--- config.mk ---
export PLATFORM = asap7
export DESIGN_NAME = wrap_event_monitor
export DESIGN_NICKNAME = d
export VERILOG_FILES = /design/src/rtl/wrap_mon_pkg.sv /design/src/rtl/wrap_mon_fifo.sv /design/src/rtl/wrap_event_monitor.sv
export SDC_FILE = /design/constraint.sdc
export NUM_CORES = 1
export LEC_CHECK = 0
export BUFFER_PORTS_ARGS = -buffer_cell BUFx4_ASAP7_75t_R
export CAP_MARGIN = 0
export CORE_UTILIZATION = 45
export CORNER = BC
export DETAILED_ROUTE_END_ITERATION = 16
export PLACE_DENSITY_LB_ADDON = 0.25
export SLEW_MARGIN = 20
export SYNTH_ARGS = -nofsm -noshare
export SYNTH_HDL_FRONTEND = slang
export SYNTH_SLANG_ARGS = --single-unit
--- constraint.sdc ---
# times in ps, capacitances in fF
create_clock -name clk -period 337 [get_ports clk]
set_input_delay 16.85 -clock clk [delete_from_list [all_inputs] [get_ports clk]]
set_output_delay 16.85 -clock clk [all_outputs]
set_load 0.5 [all_outputs]
--- src/rtl/wrap_mon_pkg.sv ---
// Shared types and default widths for the wrap event monitor.
// Optional feature macro: WRAP_MON_TIMESTAMP_EN adds a cycle timestamp to
// every queued wrap entry.
package wrap_mon_pkg;

  localparam int DEF_CNT_W = 8;
  localparam int DEF_DEPTH = 4;
  localparam int DEF_TS_W  = 16;

  // Sequence tracker: SYNC waits for a zero sample, TRACK checks +1 steps.
  typedef enum logic {
    SYNC  = 1'b0,
    TRACK = 1'b1
  } mon_state_e;

  // Default-width queue entry; the top re-declares the same shape with its
  // own parameter values and hands it to the FIFO as a type parameter.
  typedef struct packed {
`ifdef WRAP_MON_TIMESTAMP_EN
    logic [DEF_TS_W-1:0]  ts;
`endif
    logic [DEF_CNT_W-1:0] idx;
  } wrap_entry_t;

  // Expected successor of a 2-bit counter value (3 wraps to 0).
  function automatic logic [1:0] seq_next(input logic [1:0] q);
    return q + 2'd1;
  endfunction

endpackage

--- src/rtl/wrap_mon_fifo.sv ---
// Synchronous FIFO for wrap entries, parameterised on depth and entry type.
// A push on a full FIFO is taken only when a pop happens in the same cycle.
// Optional feature macro (via the entry type): WRAP_MON_TIMESTAMP_EN.
module wrap_mon_fifo
  import wrap_mon_pkg::*;
#(
  parameter int  DEPTH = DEF_DEPTH,
  parameter type T     = wrap_entry_t
) (
  input  logic                    clk,
  input  logic                    reset,
  input  logic                    i_push,
  input  logic                    i_pop,
  input  T                        i_data,
  output T                        o_head,
  output logic [$clog2(DEPTH):0]  o_level,
  output logic                    o_full
);

  localparam int AW    = $clog2(DEPTH);
  localparam int LVL_W = AW + 1;
  localparam logic [LVL_W-1:0] FULL_LVL = LVL_W'(DEPTH);

  T                 r_mem [DEPTH];
  logic [AW-1:0]    r_wr_ptr;
  logic [AW-1:0]    r_rd_ptr;
  logic [LVL_W-1:0] r_level;
  logic             w_push_ok;
  logic             w_pop_ok;

  assign o_full    = (r_level == FULL_LVL);
  assign w_push_ok = i_push && (!o_full || i_pop);
  assign w_pop_ok  = i_pop && (r_level != '0);
  assign o_head    = r_mem[r_rd_ptr];
  assign o_level   = r_level;

  // Storage write; a full-with-pop push lands in the slot being vacated.
  // NOTE: the data array is deliberately not reset -- occupancy comes only from
  // the pointers and level, so stale contents are never observed.
  always_ff @(posedge clk) begin
    if (w_push_ok) r_mem[r_wr_ptr] <= i_data;
  end

  // Pointer and occupancy bookkeeping; pointers wrap since DEPTH is 2^n.
  // NOTE: non-blocking assignments keep every register reading pre-edge values,
  // so the update order inside this block does not matter.
  always_ff @(posedge clk or posedge reset) begin
    if (reset) begin
      r_wr_ptr <= '0;
      r_rd_ptr <= '0;
      r_level  <= '0;
    end else begin
      if (w_push_ok) r_wr_ptr <= r_wr_ptr + 1'b1;
      if (w_pop_ok)  r_rd_ptr <= r_rd_ptr + 1'b1;
      case ({w_push_ok, w_pop_ok})
        2'b10:   r_level <= r_level + 1'b1;
        2'b01:   r_level <= r_level - 1'b1;
        default: r_level <= r_level;
      endcase
    end
  end

endmodule

--- src/rtl/wrap_event_monitor.sv ---
// Wrap event monitor: checks that an upstream 2-bit counter advances by one
// each cycle, numbers each valid wrap (done with value 3), queues it and
// hands it downstream over valid/ready. Sticky flags report sequence breaks,
// done inconsistencies and dropped pushes.
// Optional feature macro: WRAP_MON_TIMESTAMP_EN (cycle timestamp per entry,
// adds the out_ts port).
module wrap_event_monitor
  import wrap_mon_pkg::*;
#(
  parameter int CNT_W = DEF_CNT_W,
  parameter int DEPTH = DEF_DEPTH,
  parameter int TS_W  = DEF_TS_W
) (
  input  logic                    clk,
  input  logic                    reset,
  input  logic [1:0]              q_in,
  input  logic                    done_in,
  input  logic                    err_clr,
  output logic                    out_valid,
  input  logic                    out_ready,
  output logic [CNT_W-1:0]        out_data,
`ifdef WRAP_MON_TIMESTAMP_EN
  output logic [TS_W-1:0]         out_ts,
`endif
  output logic [$clog2(DEPTH):0]  level,
  output logic                    err_seq,
  output logic                    err_done,
  output logic                    overflow
);

  localparam int LVL_W = $clog2(DEPTH) + 1;

  typedef struct packed {
`ifdef WRAP_MON_TIMESTAMP_EN
    logic [TS_W-1:0]  ts;
`endif
    logic [CNT_W-1:0] idx;
  } entry_t;

  mon_state_e       r_state;
  mon_state_e       w_state_nxt;
  logic [1:0]       r_q_prev;
  logic [CNT_W-1:0] r_wrap_cnt;
  logic             r_err_seq;
  logic             r_err_done;
  logic             r_overflow;

  logic             w_done_bad;
  logic             w_seq_ok;
  logic             w_seq_bad;
  logic             w_push;
  logic             w_pop;
  logic             w_full;
  logic             w_drop;
  logic [LVL_W-1:0] w_level;
  entry_t           w_push_entry;
  entry_t           w_head;

  assign w_done_bad = (done_in != (q_in == 2'd3));
  assign w_seq_ok   = (q_in == seq_next(r_q_prev));

  // FSM state register.
  always_ff @(posedge clk or posedge reset) begin
    if (reset) r_state <= SYNC;
    else       r_state <= w_state_nxt;
  end

  // FSM next state: lock on a zero sample, drop back on any broken step.
  always_comb begin
    w_state_nxt = r_state;
    case (r_state)
      SYNC:    if (q_in == 2'd0) w_state_nxt = TRACK;
      TRACK:   if (!w_seq_ok)    w_state_nxt = SYNC;
      default: w_state_nxt = SYNC;
    endcase
  end

  // FSM outputs: sequence error and push request, both only while tracking.
  // NOTE: every signal gets a default before the case so no path leaves it
  // unassigned, which would otherwise infer a latch.
  always_comb begin
    w_seq_bad = 1'b0;
    w_push    = 1'b0;
    case (r_state)
      TRACK: begin
        w_seq_bad = !w_seq_ok;
        w_push    = w_seq_ok && !w_done_bad && done_in && (q_in == 2'd3);
      end
      default: ;
    endcase
  end

  // Previous sample; only meaningful while tracking (loads 0 when locking).
  always_ff @(posedge clk or posedge reset) begin
    if (reset)                     r_q_prev <= 2'd0;
    else if (w_state_nxt == TRACK) r_q_prev <= q_in;
  end

  // Wrap index; advances on every push request, dropped or not.
  always_ff @(posedge clk or posedge reset) begin
    if (reset)       r_wrap_cnt <= '0;
    else if (w_push) r_wrap_cnt <= r_wrap_cnt + 1'b1;
  end

`ifdef WRAP_MON_TIMESTAMP_EN
  logic [TS_W-1:0] r_ts;

  // Free-running cycle counter stamped into each entry at push.
  always_ff @(posedge clk or posedge reset) begin
    if (reset) r_ts <= '0;
    else       r_ts <= r_ts + 1'b1;
  end
`endif

  // Assemble the entry pushed this cycle (index already incremented).
  always_comb begin
    w_push_entry     = '0;
    w_push_entry.idx = r_wrap_cnt + 1'b1;
`ifdef WRAP_MON_TIMESTAMP_EN
    w_push_entry.ts  = r_ts;
`endif
  end

  wrap_mon_fifo #(
    .DEPTH (DEPTH),
    .T     (entry_t)
  ) u_fifo (
    .clk     (clk),
    .reset   (reset),
    .i_push  (w_push),
    .i_pop   (w_pop),
    .i_data  (w_push_entry),
    .o_head  (w_head),
    .o_level (w_level),
    .o_full  (w_full)
  );

  assign out_valid = (w_level != '0);
  assign w_pop     = out_valid && out_ready;
  assign w_drop    = w_push && w_full && !w_pop;
  assign level     = w_level;
  assign out_data  = out_valid ? w_head.idx : '0;
`ifdef WRAP_MON_TIMESTAMP_EN
  assign out_ts    = out_valid ? w_head.ts : '0;
`endif

  // Sticky flags: a set in the same cycle as err_clr wins over the clear.
  always_ff @(posedge clk or posedge reset) begin
    if (reset) begin
      r_err_seq  <= 1'b0;
      r_err_done <= 1'b0;
      r_overflow <= 1'b0;
    end else begin
      r_err_seq  <= w_seq_bad  || (r_err_seq  && !err_clr);
      r_err_done <= w_done_bad || (r_err_done && !err_clr);
      r_overflow <= w_drop     || (r_overflow && !err_clr);
    end
  end

  assign err_seq  = r_err_seq;
  assign err_done = r_err_done;
  assign overflow = r_overflow;

endmodule
### After elaboration in Yosys (flattened, before gate mapping)

Memory sizes are Yosys's and may differ from the RTL's.
Cells that the tools add are included.
W data, S select, Z words.

| cells by class | value |
|---|---|
| add/sub/neg operators | 6 |
| multiply operators | 0 |
| div/mod/pow operators | 0 |
| order comparisons | 0 |
| equality and inequality tests | 6 |
| shift operators | 0 |
| muxes and demuxes | 9 |
| bitwise logic cells | 1 |
| reduce and logical (&&, ||, !) cells | 23 |

Operators with widths:

| cell | number |
|---|---|
| $logic_and A1 B1 Y1 | 11 |
| $add A8 B1 Y8 const B | 1 |
| $mux W8 | 1 |
| $add A2 B1 Y2 const B | 3 |
| $mux W1 | 6 |
| $pmux W3 S2 | 1 |
| $logic_not A1 Y1 | 5 |
| $eq A2 B2 Y1 const B | 2 |
| $logic_or A1 B1 Y1 | 4 |
| $add A3 B1 Y3 const B | 1 |
| $eq A3 B3 Y1 const B | 1 |
| $reduce_bool A3 Y1 | 1 |
| $sub A3 B1 Y3 const B | 1 |
| $eq A2 B1 Y1 const B | 1 |
| $eq A2 B2 Y1 | 1 |
| $logic_not A2 Y1 | 1 |
| $pmux W1 S2 | 1 |
| $reduce_bool A2 Y1 | 1 |
| $ne A1 B1 Y1 | 1 |
| $not A1 Y1 | 1 |

| storage, ports and cells | value |
|---|---|
| flip-flop bits (word level) | 21 |
| bits in latches | 0 |
| memory bits (writable) | 32 |
| ROM bits | 0 |
| input port bits | 7 |
| logic and storage cells | 55 |
| memories | 1 |

Memory list:

| name | depth | width | rd ports | clocked after memory_dff | wr ports | RTL line | source |
|---|---|---|---|---|---|---|---|
| u_fifo.r_mem | 4 | 8 | 1 | 0 | 1 | wrap_mon_fifo.sv:24 | `T r_mem [DEPTH];` |

### Longest topological paths before layout

Gate-level depths: netlist of run 1.

| depth | value |
|---|---|
| word-level depth | 10 |
| mapped depth | 8 |
| gate-level depth less buffers | 5 |

### By module

A second synthesis of run 1 with hierarchy kept.

| second synthesis, totals | value |
|---|---|
| cells, all modules | 311 |
| area total of the unflattened synthesis | 41.524 um^2 |

Modules (own cells, without submodules):

| module | instances | cells an instance | area each (um^2) | seq. area each (um^2) |
|---|---|---|---|---|
| wrap_mon_fifo | 1 | 220 | 28.504 | 11.985 |
| wrap_event_monitor | 1 | 91 | 13.020 | 5.307 |

### Worst setup path before layout of run 1

No wires, ideal clock.

| timing path | value |
|---|---|
| path kind | flip-flop to flip-flop |
| start | reg r_wrap_cnt[0] |
| end | mem u_fifo.r_mem[3][7] (netlist name) |
| arrival | 184.8 ps |
| required time | 322.0 ps |
| setup slack | 137.2 ps |
| stages on the path, launching flop included | 7 |
| path buffers | 1 |
| clock period less this slack | 199.8 ps |
| cells stage by stage | DFFASRHQNx1 -> BUFx6f -> OR3x1 -> OR3x1 -> OR3x1 -> XOR2x2 -> OA21x2 |

| between the ends | value |
|---|---|
| word-level cells in the longest chain between the ends | 1 |

Ends and longest elaborated chain:

| element | RTL line | source |
|---|---|---|
| start, declared | wrap_event_monitor.sv:43 | `logic [CNT_W-1:0] r_wrap_cnt;` |
| start signal, assigned | wrap_event_monitor.sv:102 | `else if (w_push) r_wrap_cnt <= r_wrap_cnt + 1'b1;` |
| $add A8 B1 Y8 | wrap_event_monitor.sv:118 | `w_push_entry.idx = r_wrap_cnt + 1'b1;` |
| end, declared | wrap_mon_fifo.sv:24 |  |

Every way passes these cells.

### Worst setup path in the final report of run 1

| timing path | value |
|---|---|
| start | reg r_q_prev[0] |
| end | mem u_fifo.r_mem[3][1] (netlist name) |

| between the ends | value |
|---|---|
| word-level cells in the longest chain between the ends | 9 |

Ends and longest elaborated chain:

| element | RTL line | source |
|---|---|---|
| start, declared | wrap_event_monitor.sv:42 | `logic [1:0] r_q_prev;` |
| start signal, assigned | wrap_event_monitor.sv:96 | `else if (w_state_nxt == TRACK) r_q_prev <= q_in;` |
| $add A2 B1 Y2 | wrap_mon_pkg.sv:27 | `return q + 2'd1;` |
| $eq A2 B2 Y1 | wrap_event_monitor.sv:60 | `assign w_seq_ok = (q_in == seq_next(r_q_prev));` |
| $logic_and A1 B1 Y1 (3 in series) | wrap_event_monitor.sv:87 | `w_push = w_seq_ok && !w_done_bad && done_in && (q_in == 2'd3);` |
| $mux W1 | wrap_event_monitor.sv:84 | `case (r_state)` |
| $logic_and A1 B1 Y1 | wrap_mon_fifo.sv:32 | `assign w_push_ok = i_push && (!o_full \|\| i_pop);` |
| $mux W1 | wrap_mon_fifo.sv:41 | `if (w_push_ok) r_mem[r_wr_ptr] <= i_data;` |
| $mux W1 (not written as such) | wrap_mon_fifo.sv:41 |  |

Every way passes these cells.

==> results of run 1 <==
## area by class of cell
class / count / area share [%]
Multi-Input combinational cell: 188 / 42.99
Sequential cell: 53 / 38.48
Timing Repair Buffer: 28 / 5.938
Tap cell: 70 / 4.543
Inverter: 39 / 3.796
Clock buffer: 8 / 2.206
Tie cell: 21 / 2.044
## power breakdown
part,switching [uW],internal (uW),total (uW)
Sequential,104,387,491
Clock,75.7,70.8,146
Combinational,221,315,535
Total,401,772,1170
## stage by stage
step | hold WS, ps | instance area (um^2) | total power (uW) | utilization [%] | setup WS, ps
6_report | 4.133 | 44.94 | 1173 | 50.03 | 77.23
3_3_place_gp | 30.62 | 43.51 | 1033 | 48.44 | 86.43
2_1_floorplan | 10.96 | 41.89 | 950.1 | - | 137.2
5_1_grt | 3.347 | 44.94 | 1216 | 50.03 | 66.55
4_1_cts | 2.926 | 44.94 | 1180 | 50.03 | 80.24
3_5_place_dp | 30.62 | 43.51 | 1037 | 48.44 | 82.86
## synthesized netlist by cell type, types with 3 or more instances
master	number	area, um^2
BUFx2	10	0.7290
AOI21x1	3	0.3499
AND4x1	6	0.6124
DFFASRHQNx1	21	7.961
NOR2x1	29	2.537
OA21x2	29	2.960
AND2x2	4	0.3499
XNOR2x2	8	1.283
OR3x1	10	0.8748
OAI21x1	4	0.4666
OA211x2	16	1.866
AO21x1	7	0.6124
BUFx6f	6	0.8748
XOR2x2	5	0.8019
NAND2x1	33	2.887
BUFx12f	4	1.050
INVx1	39	1.706
DFFHQNx1	32	9.331
AND3x1	7	0.6124
AO21x2	18	1.837
## layout by cell type, fill, tap and decap left out, drive strengths merged, types with 16 or more instances in the layout
cell type and count:
INV 39, BUF 36, NAND2 33, DFFHQN 32, NOR2 29, OA21 29, AO21 25, DFFASRHQN 21
TIEHI 21, OA211 16
## worst reg2reg max path, stage by stage, from the launching register on
cell and delay [ps]:
DFFASRHQNx1 58, INVx1 19, OR5x1 56, OR4x1 74, NAND2x1 24, OA21x2 18
## metal layers
layer  routed length, um  vias up  part of all wire, %
M7                     0        -                    0
M4                    43       10                  6.8
M2                   283     1369                   45
M5                     8        0                  1.3
M1                     -     1029                    -
M6                     0        0                    0
M3                   297       90                   47
## cells by family after synthesis
| group | after synthesis | synth area share (%) |
|---|---|---|
| DFF | 53 | 42.16 |
| other | 1 | 0.1066 |
| xor gates and xnor gates | 13 | 5.084 |
| buffers and inverters | 59 | 10.63 |
| AOI/OAI and AO/OA | 80 | 20.76 |
| and+or+nand+nor | 95 | 21.26 |
## state kept, by name, indices dropped and copies added (netlist names)
name,count
u_fifo.r_mem,32
u_fifo.r_wr_ptr,2
u_fifo.r_rd_ptr,2
r_q_prev,2
u_fifo.o_level,3
r_state,1
overflow,1
r_wrap_cnt,8
err_done,1
err_seq,1
## how the worst min path moves through the flow
stage / endpoint / slack (ps)
after global placement: overflow / 31
after detailed placement: overflow / 31
final: r_state / 4
after CTS: r_state / 3
after global routing: r_state / 3
after floorplan: overflow / 11
==> metrics.csv, run 1 <==
stage;metric;value;unit
run_status;status;finished clean;
sta;skew;5.785;ps
detailed_routing;drtPass1Iterations;2;
critical_path;critical_path_class;reg -> reg;
cts;cts-root-buf;BUFx2;
global_routing;use_m3;11.26;%
global_routing;grt_first_pass_wirelength;1065;um
power_and_ir_drop;worst_ir_drop_vdd;5.713;mV
final_layout;fin_cells;407;
critical_path;critical_path_required;370;ps
critical_path;rr_worst_depth;5;
critical_path;cp_max_fo;16;
synthesis;synth_seq_cells;53;
critical_path;cpLargestDelayFamily;simple AND/OR/NAND/NOR gates;
cts;cts.sinks;53;
placement;place.gp.congestion;0.5343;
critical_path;rr_endpoint;u_fifo.r_mem[3][1];
global_routing;grt_busiest_layer;M2;
sta;maxSlewHeadroom;58.34;%
synthesis;synthCells;301;
global_routing;grt_pass1_vias;2312;
detailed_routing;wire_per_inst;1.555;um
synthesis;synth.distinct_cells;28;
cts;numCtsBuffers;5;
flow_run;cap_violations;0;
detailed_routing;wirelength;633;um
sta;fin_crit;259.8;ps
critical_path;crit_path_end_kind;flop;
critical_path;max_stage_delay;72;ps
detailed_routing;drt_iter0_drc;64;
die;io_pins;22;
global_routing;gr-usage-m4;2.140;%
critical_path;crit_arrival;293;ps
sta;finalMaxSlewViolations;0;
cts;clkTransAtPathRegs;36;ps
final_layout;n_fill_cell;473;
placement;port_buffers;21;
sta;worst_slew_pin_slew;133.3;ps
cts;cts_setup_buffers;0;
critical_path;cp-start-kind;flop;
final_layout;nNetsFinal;343;
sta;max_freq;3850;MHz
hold_path;holdPathStages;3;
critical_path;r2r-start;r_q_prev[0];
detailed_routing;via_per_inst;6.138;
global_routing;grt_usage;5.986;%
detailed_routing;detail-route-antenna-nets;0;
global_routing;grt_max_degree;26;
sta;finalHoldViolCount;0;
synthesis;async_reset_ff_share;39.62;%
placement;place_hpwl;439.1;um
cts;cts_tree;built;
die;die_x;11.55;um
cts;clock_latency;44;ps
power_and_ir_drop;p_per_area;26100;nW/um^2
global_routing;grt_overflow_total;0;
power_and_ir_drop;power.leakage;0.02636;uW
critical_path;crit_path_end;u_fifo.r_mem[3][1];
detailed_routing;drc_errors;0;
global_routing;use_m2;14.75;%
final_layout;diodes;0;
die;initial_core_util;45.67;%
critical_path;timing.critical_path.buf_inv;1;
die;core;89.81;um^2
final_layout;final-seq-area;17.29;um^2
synthesis;avgSynthCellArea;0.1363;um^2
critical_path;cp_slowest_cell;OR4x1;
sta;period_share;77.08;%
sta;tns;0;ps
synthesis;ys_warn_count;1;
final_layout;multi_input_area;19.32;um^2
synthesis;syn_area;41.01;um^2
die;fp.dieH;11.55;um
hold_path;hp-start;q_in[0];
cts;cts-resized-gates;0;
synthesis;synthFlopType;DFFHQNx1;
synthesis;synth_seq_area_share;42.16;%
critical_path;rrSetupSlack;77;ps
sta;finalSetupViolCount;0;
die;num_rows;35;
cts;cts_max_level;2;
final_layout;drive_gt1_share;35.31;%
sta;rsz0062_at_grt;false;
critical_path;cp.depth;5;
cts;postCtsHoldBufs;6;
detailed_routing;vias;2498;
placement;dp.cells;393;
final_layout;syn2layout_area_growth;9.562;%
die;die_area;133.3;um^2
critical_path;cp-startpoint;r_q_prev[0];
hold_path;hp-class;in -> reg;
cts;clock_path_buffers;2;
critical_path;cp_cell_sequence;INVx1 -> OR5x1 -> OR4x1 -> NAND2x1 -> OA21x2;
No activity file was read; power rests on OpenSTA's default activity.
==> inputs of run 2 (changes only) <==
--- a/config.mk
+++ b/config.mk
@@ -5,6 +5,7 @@
 export SDC_FILE = /design/constraint.sdc
 export NUM_CORES = 1
 export LEC_CHECK = 0
+export ABC_AREA = 1
 export BUFFER_PORTS_ARGS = -buffer_cell BUFx4_ASAP7_75t_R
 export CAP_MARGIN = 0
 export CORE_UTILIZATION = 45
==> constraint.sdc (replaced) <==
# times in ps, capacitances in fF
create_clock -name clk -period 210 [get_ports clk]
set_input_delay 10.5 -clock clk [delete_from_list [all_inputs] [get_ports clk]]
set_output_delay 10.5 -clock clk [all_outputs]
set_load 0.5 [all_outputs]
==> run 2 against run 1 <==
  * The flow now finishes with violations (negative hold slack, negative setup slack)
  * Clock skew is 0.66 ps lower
  * Worst hold slack worse by 4.4 ps
  * Largest cell class unchanged
  * Register-to-register slack worse by 82 ps
  * Wire length is 9.5% higher
  * Maximum frequency is 21% higher
  * Critical path type unchanged
  * Sequential power is 24% higher
  * Critical endpoint is now u_fifo.o_level[0]
  * Utilization is 7.1 points higher
  * Total power is 51% higher
  * Cell area is 9.1% higher
==> metrics.csv, run 2 <==
stage;metric;value;unit;change
power_and_ir_drop;power_frac_seq;34.3;%;-7.6 points
power_and_ir_drop;switching_power;661.2;uW;+65%
final_layout;final-seq-area;17.29;um^2;unchanged
detailed_routing;drc_errors;0;;unchanged
power_and_ir_drop;p_int;1111;uW;+44%
final_layout;final_cell_area;49.03;um^2;+9.1%
sta;period_share;102.1;%;+25 points
global_routing;grt_usage;7.225;%;+1.2 points
die;io_pins;22;;unchanged
power_and_ir_drop;switching_share;37.32;%;+3.1 points
detailed_routing;drtPass1Iterations;2;;unchanged
critical_path;critical_path_required;240;ps;-130 ps
sta;tns;-4.376;ps;-4.376 ps
cts;clkTransAtPathRegs;35;ps;about the same
die;num_rows;34;;-2.9%
cts;cts-root-buf;BUFx2;;
die;die_x;11.38;um;-1.4%
final_layout;n_fill_cell;481;;+1.7%
global_routing;grt_overflow_total;0;;unchanged
final_layout;layout_commonest_cell;AO21x1;;
synthesis;synth_seq_area_share;43.65;%;+1.5 points
final_layout;drive_gt1_share;31.17;%;-4.1 points
cts;clock_path_buffers;2;;unchanged
detailed_routing;wire_per_inst;1.586;um;+2.0%
detailed_routing;wirelength;693;um;+9.5%
critical_path;crit_path_end_kind;flop;;
final_layout;nNetsFinal;375;;+9.3%
sta;max_freq;4665;MHz;+21%
hold_path;hp-class;in -> async;;
final_layout;largest_reg_flops;32;;unchanged
run_status;status;complete, but fails checks;;
flow_run;cap_violations;0;;unchanged
sta;maxSlewHeadroom;59.23;%;+0.88 points
synthesis;synth_seq_cells;53;;unchanged
power_and_ir_drop;clock_power_share;11.1;%;-1.4 points
global_routing;grt_max_degree;22;;-15%
critical_path;cp-start-kind;flop;;
sta;whs;-0.2480;ps;-4.381 ps
die;fp.dieH;11.38;um;-1.4%
final_layout;syn2layout_area_growth;23.78;%;
sta;setup_ws;-4.376;ps;-81.61 ps
sta;finalSetupViolCount;1;;+1
power_and_ir_drop;p_per_area;36140;nW/um^2;+38%
synthesis;avgSynthCellArea;0.1390;um^2;+2.0%
final_layout;multi_input_area;20.28;um^2;+5.0%
cts;cts_tree;built;;
detailed_routing;via_per_inst;6.137;;about the same
critical_path;crit_path_end;u_fifo.o_level[0];;
synthesis;synth_area_leader_cell;DFFHQNx1;;
die;core;85.76;um^2;-4.5%
die;initial_core_util;46.19;%;+0.53 points
power_and_ir_drop;p_total;1772;uW;+51%
critical_path;cp-startpoint;r_q_prev[1];;
critical_path;r2r-start;r_q_prev[1];;
cts;cts.sinks;53;;unchanged
sta;finalMaxSlewViolations;0;;unchanged
detailed_routing;vias;2682;;+7.4%
critical_path;rr_worst_depth;7;;+2
power_and_ir_drop;worst_ir_drop_vdd;8.074;mV;+41%
placement;port_buffers;21;;unchanged
global_routing;grt_pass1_vias;2557;;+11%
final_layout;layout_common_cells;64 x AO21x1, 36 x OAI21x1, 33 x INVx1, 32 x DFFHQNx1, 30 x BUFx3;;
run_status;violations;negative hold slack, negative setup slack;;
sta;finalHoldViolCount;3;;+3
critical_path;rrSetupSlack;-4;ps;-82 ps
die;die_area;129.6;um^2;-2.8%
placement;place.gp.congestion;0.5444;;+1.9%
power_and_ir_drop;power.leakage;0.03036;uW;+15%
placement;place_hpwl;498.8;um;+14%
detailed_routing;detail-route-antenna-nets;0;;unchanged
critical_path;critical_path_class;reg -> reg;;
synthesis;synthFlopType;DFFHQNx1;;
cts;clock_latency;44;ps;about the same
placement;placed_cell_area;45.97;um^2;+5.7%
sta;fin_crit;214.4;ps;-45.39 ps
synthesis;synth.distinct_cells;25;;-11%
synthesis;syn_area;39.61;um^2;-3.4%
final_layout;regMostFlops;u_fifo.r_mem;;
critical_path;crit_arrival;244;ps;-49 ps
synthesis;synth_common_cells;64 x AO21x1, 36 x OAI21x1, 34 x INVx1;;
synthesis;yosys-top-cells-area;DFFHQNx1 24%, DFFASRHQNx1 20%, AO21x1 14%;;
critical_path;cp_max_fo;3;;-13
cts;numCtsBuffers;5;;unchanged
sta;skew;5.129;ps;-0.6563 ps
synthesis;synth.most_common_cell;AO21x1;;
sta;rsz0062_at_grt;true;;
synthesis;ys_warn_count;1;;unchanged
final_layout;diodes;0;;unchanged
synthesis;synthCells;285;;-5.3%
detailed_routing;drt_iter0_drc;38;;-41%
sta;worst_slew_pin_slew;130.5;ps;-2.824 ps
cts;cts_max_level;2;;unchanged
critical_path;rr_endpoint;u_fifo.o_level[0];;
synthesis;async_reset_ff_share;39.62;%;unchanged
power_and_ir_drop;combPwrFrac;54.6;%;+9.0 points
global_routing;grt_first_pass_wirelength;1180;um;+11%
synthesis;synth_top_area_share;23.56;%;+0.80 points
## run 2: cell types whose count changed after synthesis, moves of 16 or more
cell,delta
OA211x2,-16
OAI21x1,+32
OA21x2,-29
NAND2x1,-19
AO21x2,-18
AO21x1,+57
## run 2: routing by layer
metal	vias up	wire length, um	track usage, %
M7	-	0	0
M6	0	0	0
M5	0	13	1.457
M4	16	46	1.916
M3	104	356	15.09
M2	1485	277	16.56
M1	1077	-	-
## run 2: critical path: stages (launching register included)
cell and delay [ps]:
DFFASRHQNx1 55, XOR2x1 26, NAND2x2 12, AOI21x1 14
NAND3x2 23, BUFx6f 17, XOR2x2 27, XOR2x2 25
## run 2: what timing repair did
| item | CTS | global route |
|---|---|---|
| resized for setup | 1 | 11 |
| pin swaps | 1 | 15 |
| setup endpoints to repair | 39 | 35 |
| setup buffers | 1 | 9 |
| hold buffers | 11 | 0 |
| endpoints found under the hold margin | 6 | 0 |
## run 2: kinds of logic (layout without fill, tap and decap cells)
kind of cell / after synthesis / in the layout / synth area share (%)
XOR/XNOR: 18 / 18 / 7.324
AO/OA/AOI/OAI: 116 / 116 / 29.67
flip-flops: 53 / 53 / 43.65
AND/OR/NAND/NOR: 51 / 51 / 12.88
other: 1 / 21 / 0.1104
buffers and inverters: 46 / 110 / 6.367
## run 2: per-stage QoR
stage | std cells | worst slack, ps | util (%)
global placement | 408 | 0.9895 | 53.60
CTS | 428 | -3.442 | 55.54
floorplan | 305 | -4.496 | -
detailed placement | 408 | -2.684 | 53.60
global route | 437 | -8.974 | 57.17
finish | 437 | -4.376 | 57.17
## run 2: worst min path at each step
stage / cells past startpoint / end
finish: 2 / err_seq
global route: 2 / err_seq
CTS: 2 / err_seq
detailed placement: 2 / err_done
global placement: 2 / err_done
floorplan: 1 / err_done
## run 2: area by class of cell
| cell class | count | share of cell area [%] |
|---|---|---|
| clock inverters | 1 | 0.1784 |
| tie cells | 21 | 1.873 |
| multi-input cells | 185 | 41.36 |
| clock buffers | 7 | 1.368 |
| well taps | 68 | 4.044 |
| repair buffers | 66 | 12.55 |
| flip-flops and latches | 53 | 35.27 |
| inverters | 36 | 3.360 |
## run 2: power by group through the flow
stage / Clock, uW / Sequential, uW / Combinational, uW
after floorplan: 0 / 627 / 700
after global placement: 0 / 622 / 933
after detailed placement: 0 / 624 / 941
after CTS: 200 / 609 / 954
after global routing: 209 / 614 / 1020
final: 197 / 608 / 967
==> inputs of run 3 (changes only) <==
--- a/config.mk
+++ b/config.mk
@@ -12,6 +12,7 @@
 export CORNER = BC
 export DETAILED_ROUTE_END_ITERATION = 16
 export PLACE_DENSITY_LB_ADDON = 0.25
+export RECOVER_POWER = 100
 export SLEW_MARGIN = 20
 export SYNTH_ARGS = -nofsm -noshare
 export SYNTH_HDL_FRONTEND = slang
==> constraint.sdc (replaced) <==
# times in ps, capacitances in fF
create_clock -name clk -period 216 [get_ports clk]
set_input_delay 10.8 -clock clk [delete_from_list [all_inputs] [get_ports clk]]
set_output_delay 10.8 -clock clk [all_outputs]
set_load 0.5 [all_outputs]
==> run 3 against run 2 <==
  * The flow now finishes without violations
  * Wire length shrank 1.3%
  * Clock power decreased by 4%
  * Total power fell by 4.2%
  * Sequential share of layout area grew 0.79 points
  * Via count fell by 1.5%
  * Sequential power fell by 2%
  * Critical path depth unchanged
  * Maximum frequency is 0.40% higher
  * Largest power group unchanged
  * Global-route usage is 0.27 points lower
==> metrics.csv, run 3 (same netlist as run 2, synthesis figures left out) <==
stage;metric;value;unit;change
cts;cts_tree;built;;
power_and_ir_drop;power.leakage;0.02876;uW;-5.2%
die;die_x;11.38;um;unchanged
die;num_rows;34;;unchanged
die;fp.dieH;11.38;um;unchanged
placement;place_hpwl;497.7;um;-0.22%
placement;dp.cells;403;;-1.2%
cts;cts.sinks;53;;unchanged
sta;rsz0062_at_grt;true;;
final_layout;layout_commonest_cell;AO21x1;;
detailed_routing;detail-route-antenna-nets;0;;unchanged
power_and_ir_drop;p_total;1698;uW;-4.2%
cts;cts-root-buf;BUFx2;;
sta;finalSetupViolCount;0;;-1
hold_path;hp-class;in -> async;;
global_routing;grt_overflow_total;0;;unchanged
power_and_ir_drop;clock_power_share;11.1;%;about the same
final_layout;fin_cells;430;;-1.6%
global_routing;grt_first_pass_wirelength;1140;um;-3.4%
power_and_ir_drop;p_per_area;35400;nW/um^2;-2.0%
final_layout;largest_reg_flops;32;;unchanged
final_layout;multi_input_area;19.76;um^2;-2.6%
detailed_routing;vias;2641;;-1.5%
global_routing;grt_pass1_vias;2456;;-3.9%
sta;finalHoldViolCount;0;;-3
sta;finalMaxSlewViolations;0;;unchanged
sta;worst_slew_pin_slew;131.6;ps;+1.104 ps
cts;clock_latency;43;ps;about the same
die;initial_core_util;46.19;%;unchanged
detailed_routing;via_per_inst;6.142;;about the same
sta;period_share;98.85;%;-3.2 points
power_and_ir_drop;combPwrFrac;53.8;%;-0.8 points
detailed_routing;wirelength;684;um;-1.3%
detailed_routing;drt_iter0_drc;41;;+7.9%
global_routing;grt_max_degree;22;;unchanged
placement;port_buffers;21;;unchanged
sta;tns;0;ps;+4.376 ps
cts;cts_max_level;2;;unchanged
detailed_routing;wire_per_inst;1.591;um;+0.31%
sta;skew;4.623;ps;-0.5059 ps
critical_path;critical_path_class;reg -> reg;;
sta;maxSlewHeadroom;58.88;%;-0.35 points
final_layout;n_fill_cell;467;;-2.9%
flow_run;cap_violations;0;;unchanged
critical_path;cp-start-kind;flop;;
run_status;status;finished clean;;
power_and_ir_drop;worst_ir_drop_vdd;7.748;mV;-4.0%
final_layout;syn2layout_area_growth;21.05;%;
global_routing;grt_usage;6.958;%;-0.27 points
critical_path;crit_path_end_kind;flop;;
sta;whs;0.5521;ps;+0.8002 ps
cts;clock_path_buffers;2;;unchanged
sta;fin_crit;213.5;ps;-0.8595 ps
detailed_routing;drc_errors;0;;unchanged
final_layout;nNetsFinal;368;;-1.9%
power_and_ir_drop;power_frac_seq;35.1;%;+0.8 points
die;core;85.76;um^2;unchanged
die;io_pins;22;;unchanged
critical_path;cp_max_fo;3;;unchanged
final_layout;final-seq-area;17.29;um^2;unchanged
final_layout;regMostFlops;u_fifo.r_mem;;
critical_path;crit_arrival;247;ps;+2 ps
cts;clkTransAtPathRegs;34;ps;about the same
final_layout;diodes;0;;unchanged
placement;place.gp.congestion;0.5429;;-0.28%
final_layout;layout_common_cells;64 x AO21x1, 36 x OAI21x1, 33 x INVx1, 32 x DFFHQNx1;;
power_and_ir_drop;p_int;1063;uW;-4.3%
power_and_ir_drop;switching_power;634.4;uW;-4.1%
detailed_routing;drtPass1Iterations;2;;unchanged
final_layout;drive_gt1_share;27.62;%;-3.5 points
critical_path;critical_path_required;249;ps;+9 ps
cts;numCtsBuffers;5;;unchanged
sta;max_freq;4683;MHz;+0.40%
die;die_area;129.6;um^2;unchanged
power_and_ir_drop;switching_share;37.37;%;+0.054 points
==> run 3: final timing paths <==
check                                         end  depth (start not counted)   startpoint  slack [ps]
worst min-delay path                      err_seq                          2        reset         0.6
worst max-delay path            u_fifo.o_level[0]                          7  r_q_prev[1]           2
worst min register to register        r_q_prev[0]                          1  r_q_prev[0]          41
min in group clk                          r_state                          4      q_in[0]          10
worst max register to register  u_fifo.o_level[0]                          7  r_q_prev[1]           2
max in group asynchronous           r_wrap_cnt[1]                          2        reset         191
==> run 3: critical path, cell delays in order (launching register included) <==
cell and delay [ps]:
DFFASRHQNx1 55, XOR2x1 25, NAND2x2 13, AOI21x1 15, NAND3x2 24, BUFx6f 17
XOR2x2 28, XOR2x2 25
==> run 3: per-stage QoR <==
stage / area (um^2) / util [%] / setup WS [ps]
floorplan: 40.49 / - / 1.504
global placement: 45.65 / 53.23 / 3.875
detailed placement: 45.65 / 53.23 / 0.9855
CTS: 47.24 / 55.08 / 0.9296
global route: 47.95 / 55.92 / -1.861
finish: 47.95 / 55.92 / 2.484
==> run 3: timing repair <==
item                                    4_1_cts  5_1_grt
pin swaps                                     0        5
endpoints found under the setup margin       18       24
gates resized for setup                       2        2
hold endpoints to repair                      6        1
setup buffers                                 1        7
hold buffers                                 10        1
==> run 3: layout make-up <==
class | instances | share of cell area (%)
Tie cell | 21 | 1.915
Tap cell | 68 | 4.135
Timing Repair Buffer | 59 | 11.71
Multi-Input combinational cell | 185 | 41.20
Clock inverter | 2 | 0.3040
Clock buffer | 6 | 1.247
Inverter | 36 | 3.436
Sequential cell | 53 | 36.06
==> run 3: power by group through the flow <==
stage / Combinational [uW] / Sequential (uW) / Clock, uW
2_1_floorplan: 680 / 610 / 0
4_1_cts: 910 / 598 / 191
5_1_grt: 957 / 603 / 200
3_5_place_dp: 898 / 613 / 0
6_report: 913 / 596 / 189
3_3_place_gp: 893 / 613 / 0
==> run 3: layer usage <==
layer	wire, um	track usage [%]	vias to the layer above
M7	0	0	-
M6	0	0	0
M5	14	1.589	0
M4	43	2.204	19
M3	348	14.18	92
M2	279	15.89	1467
M1	-	-	1063
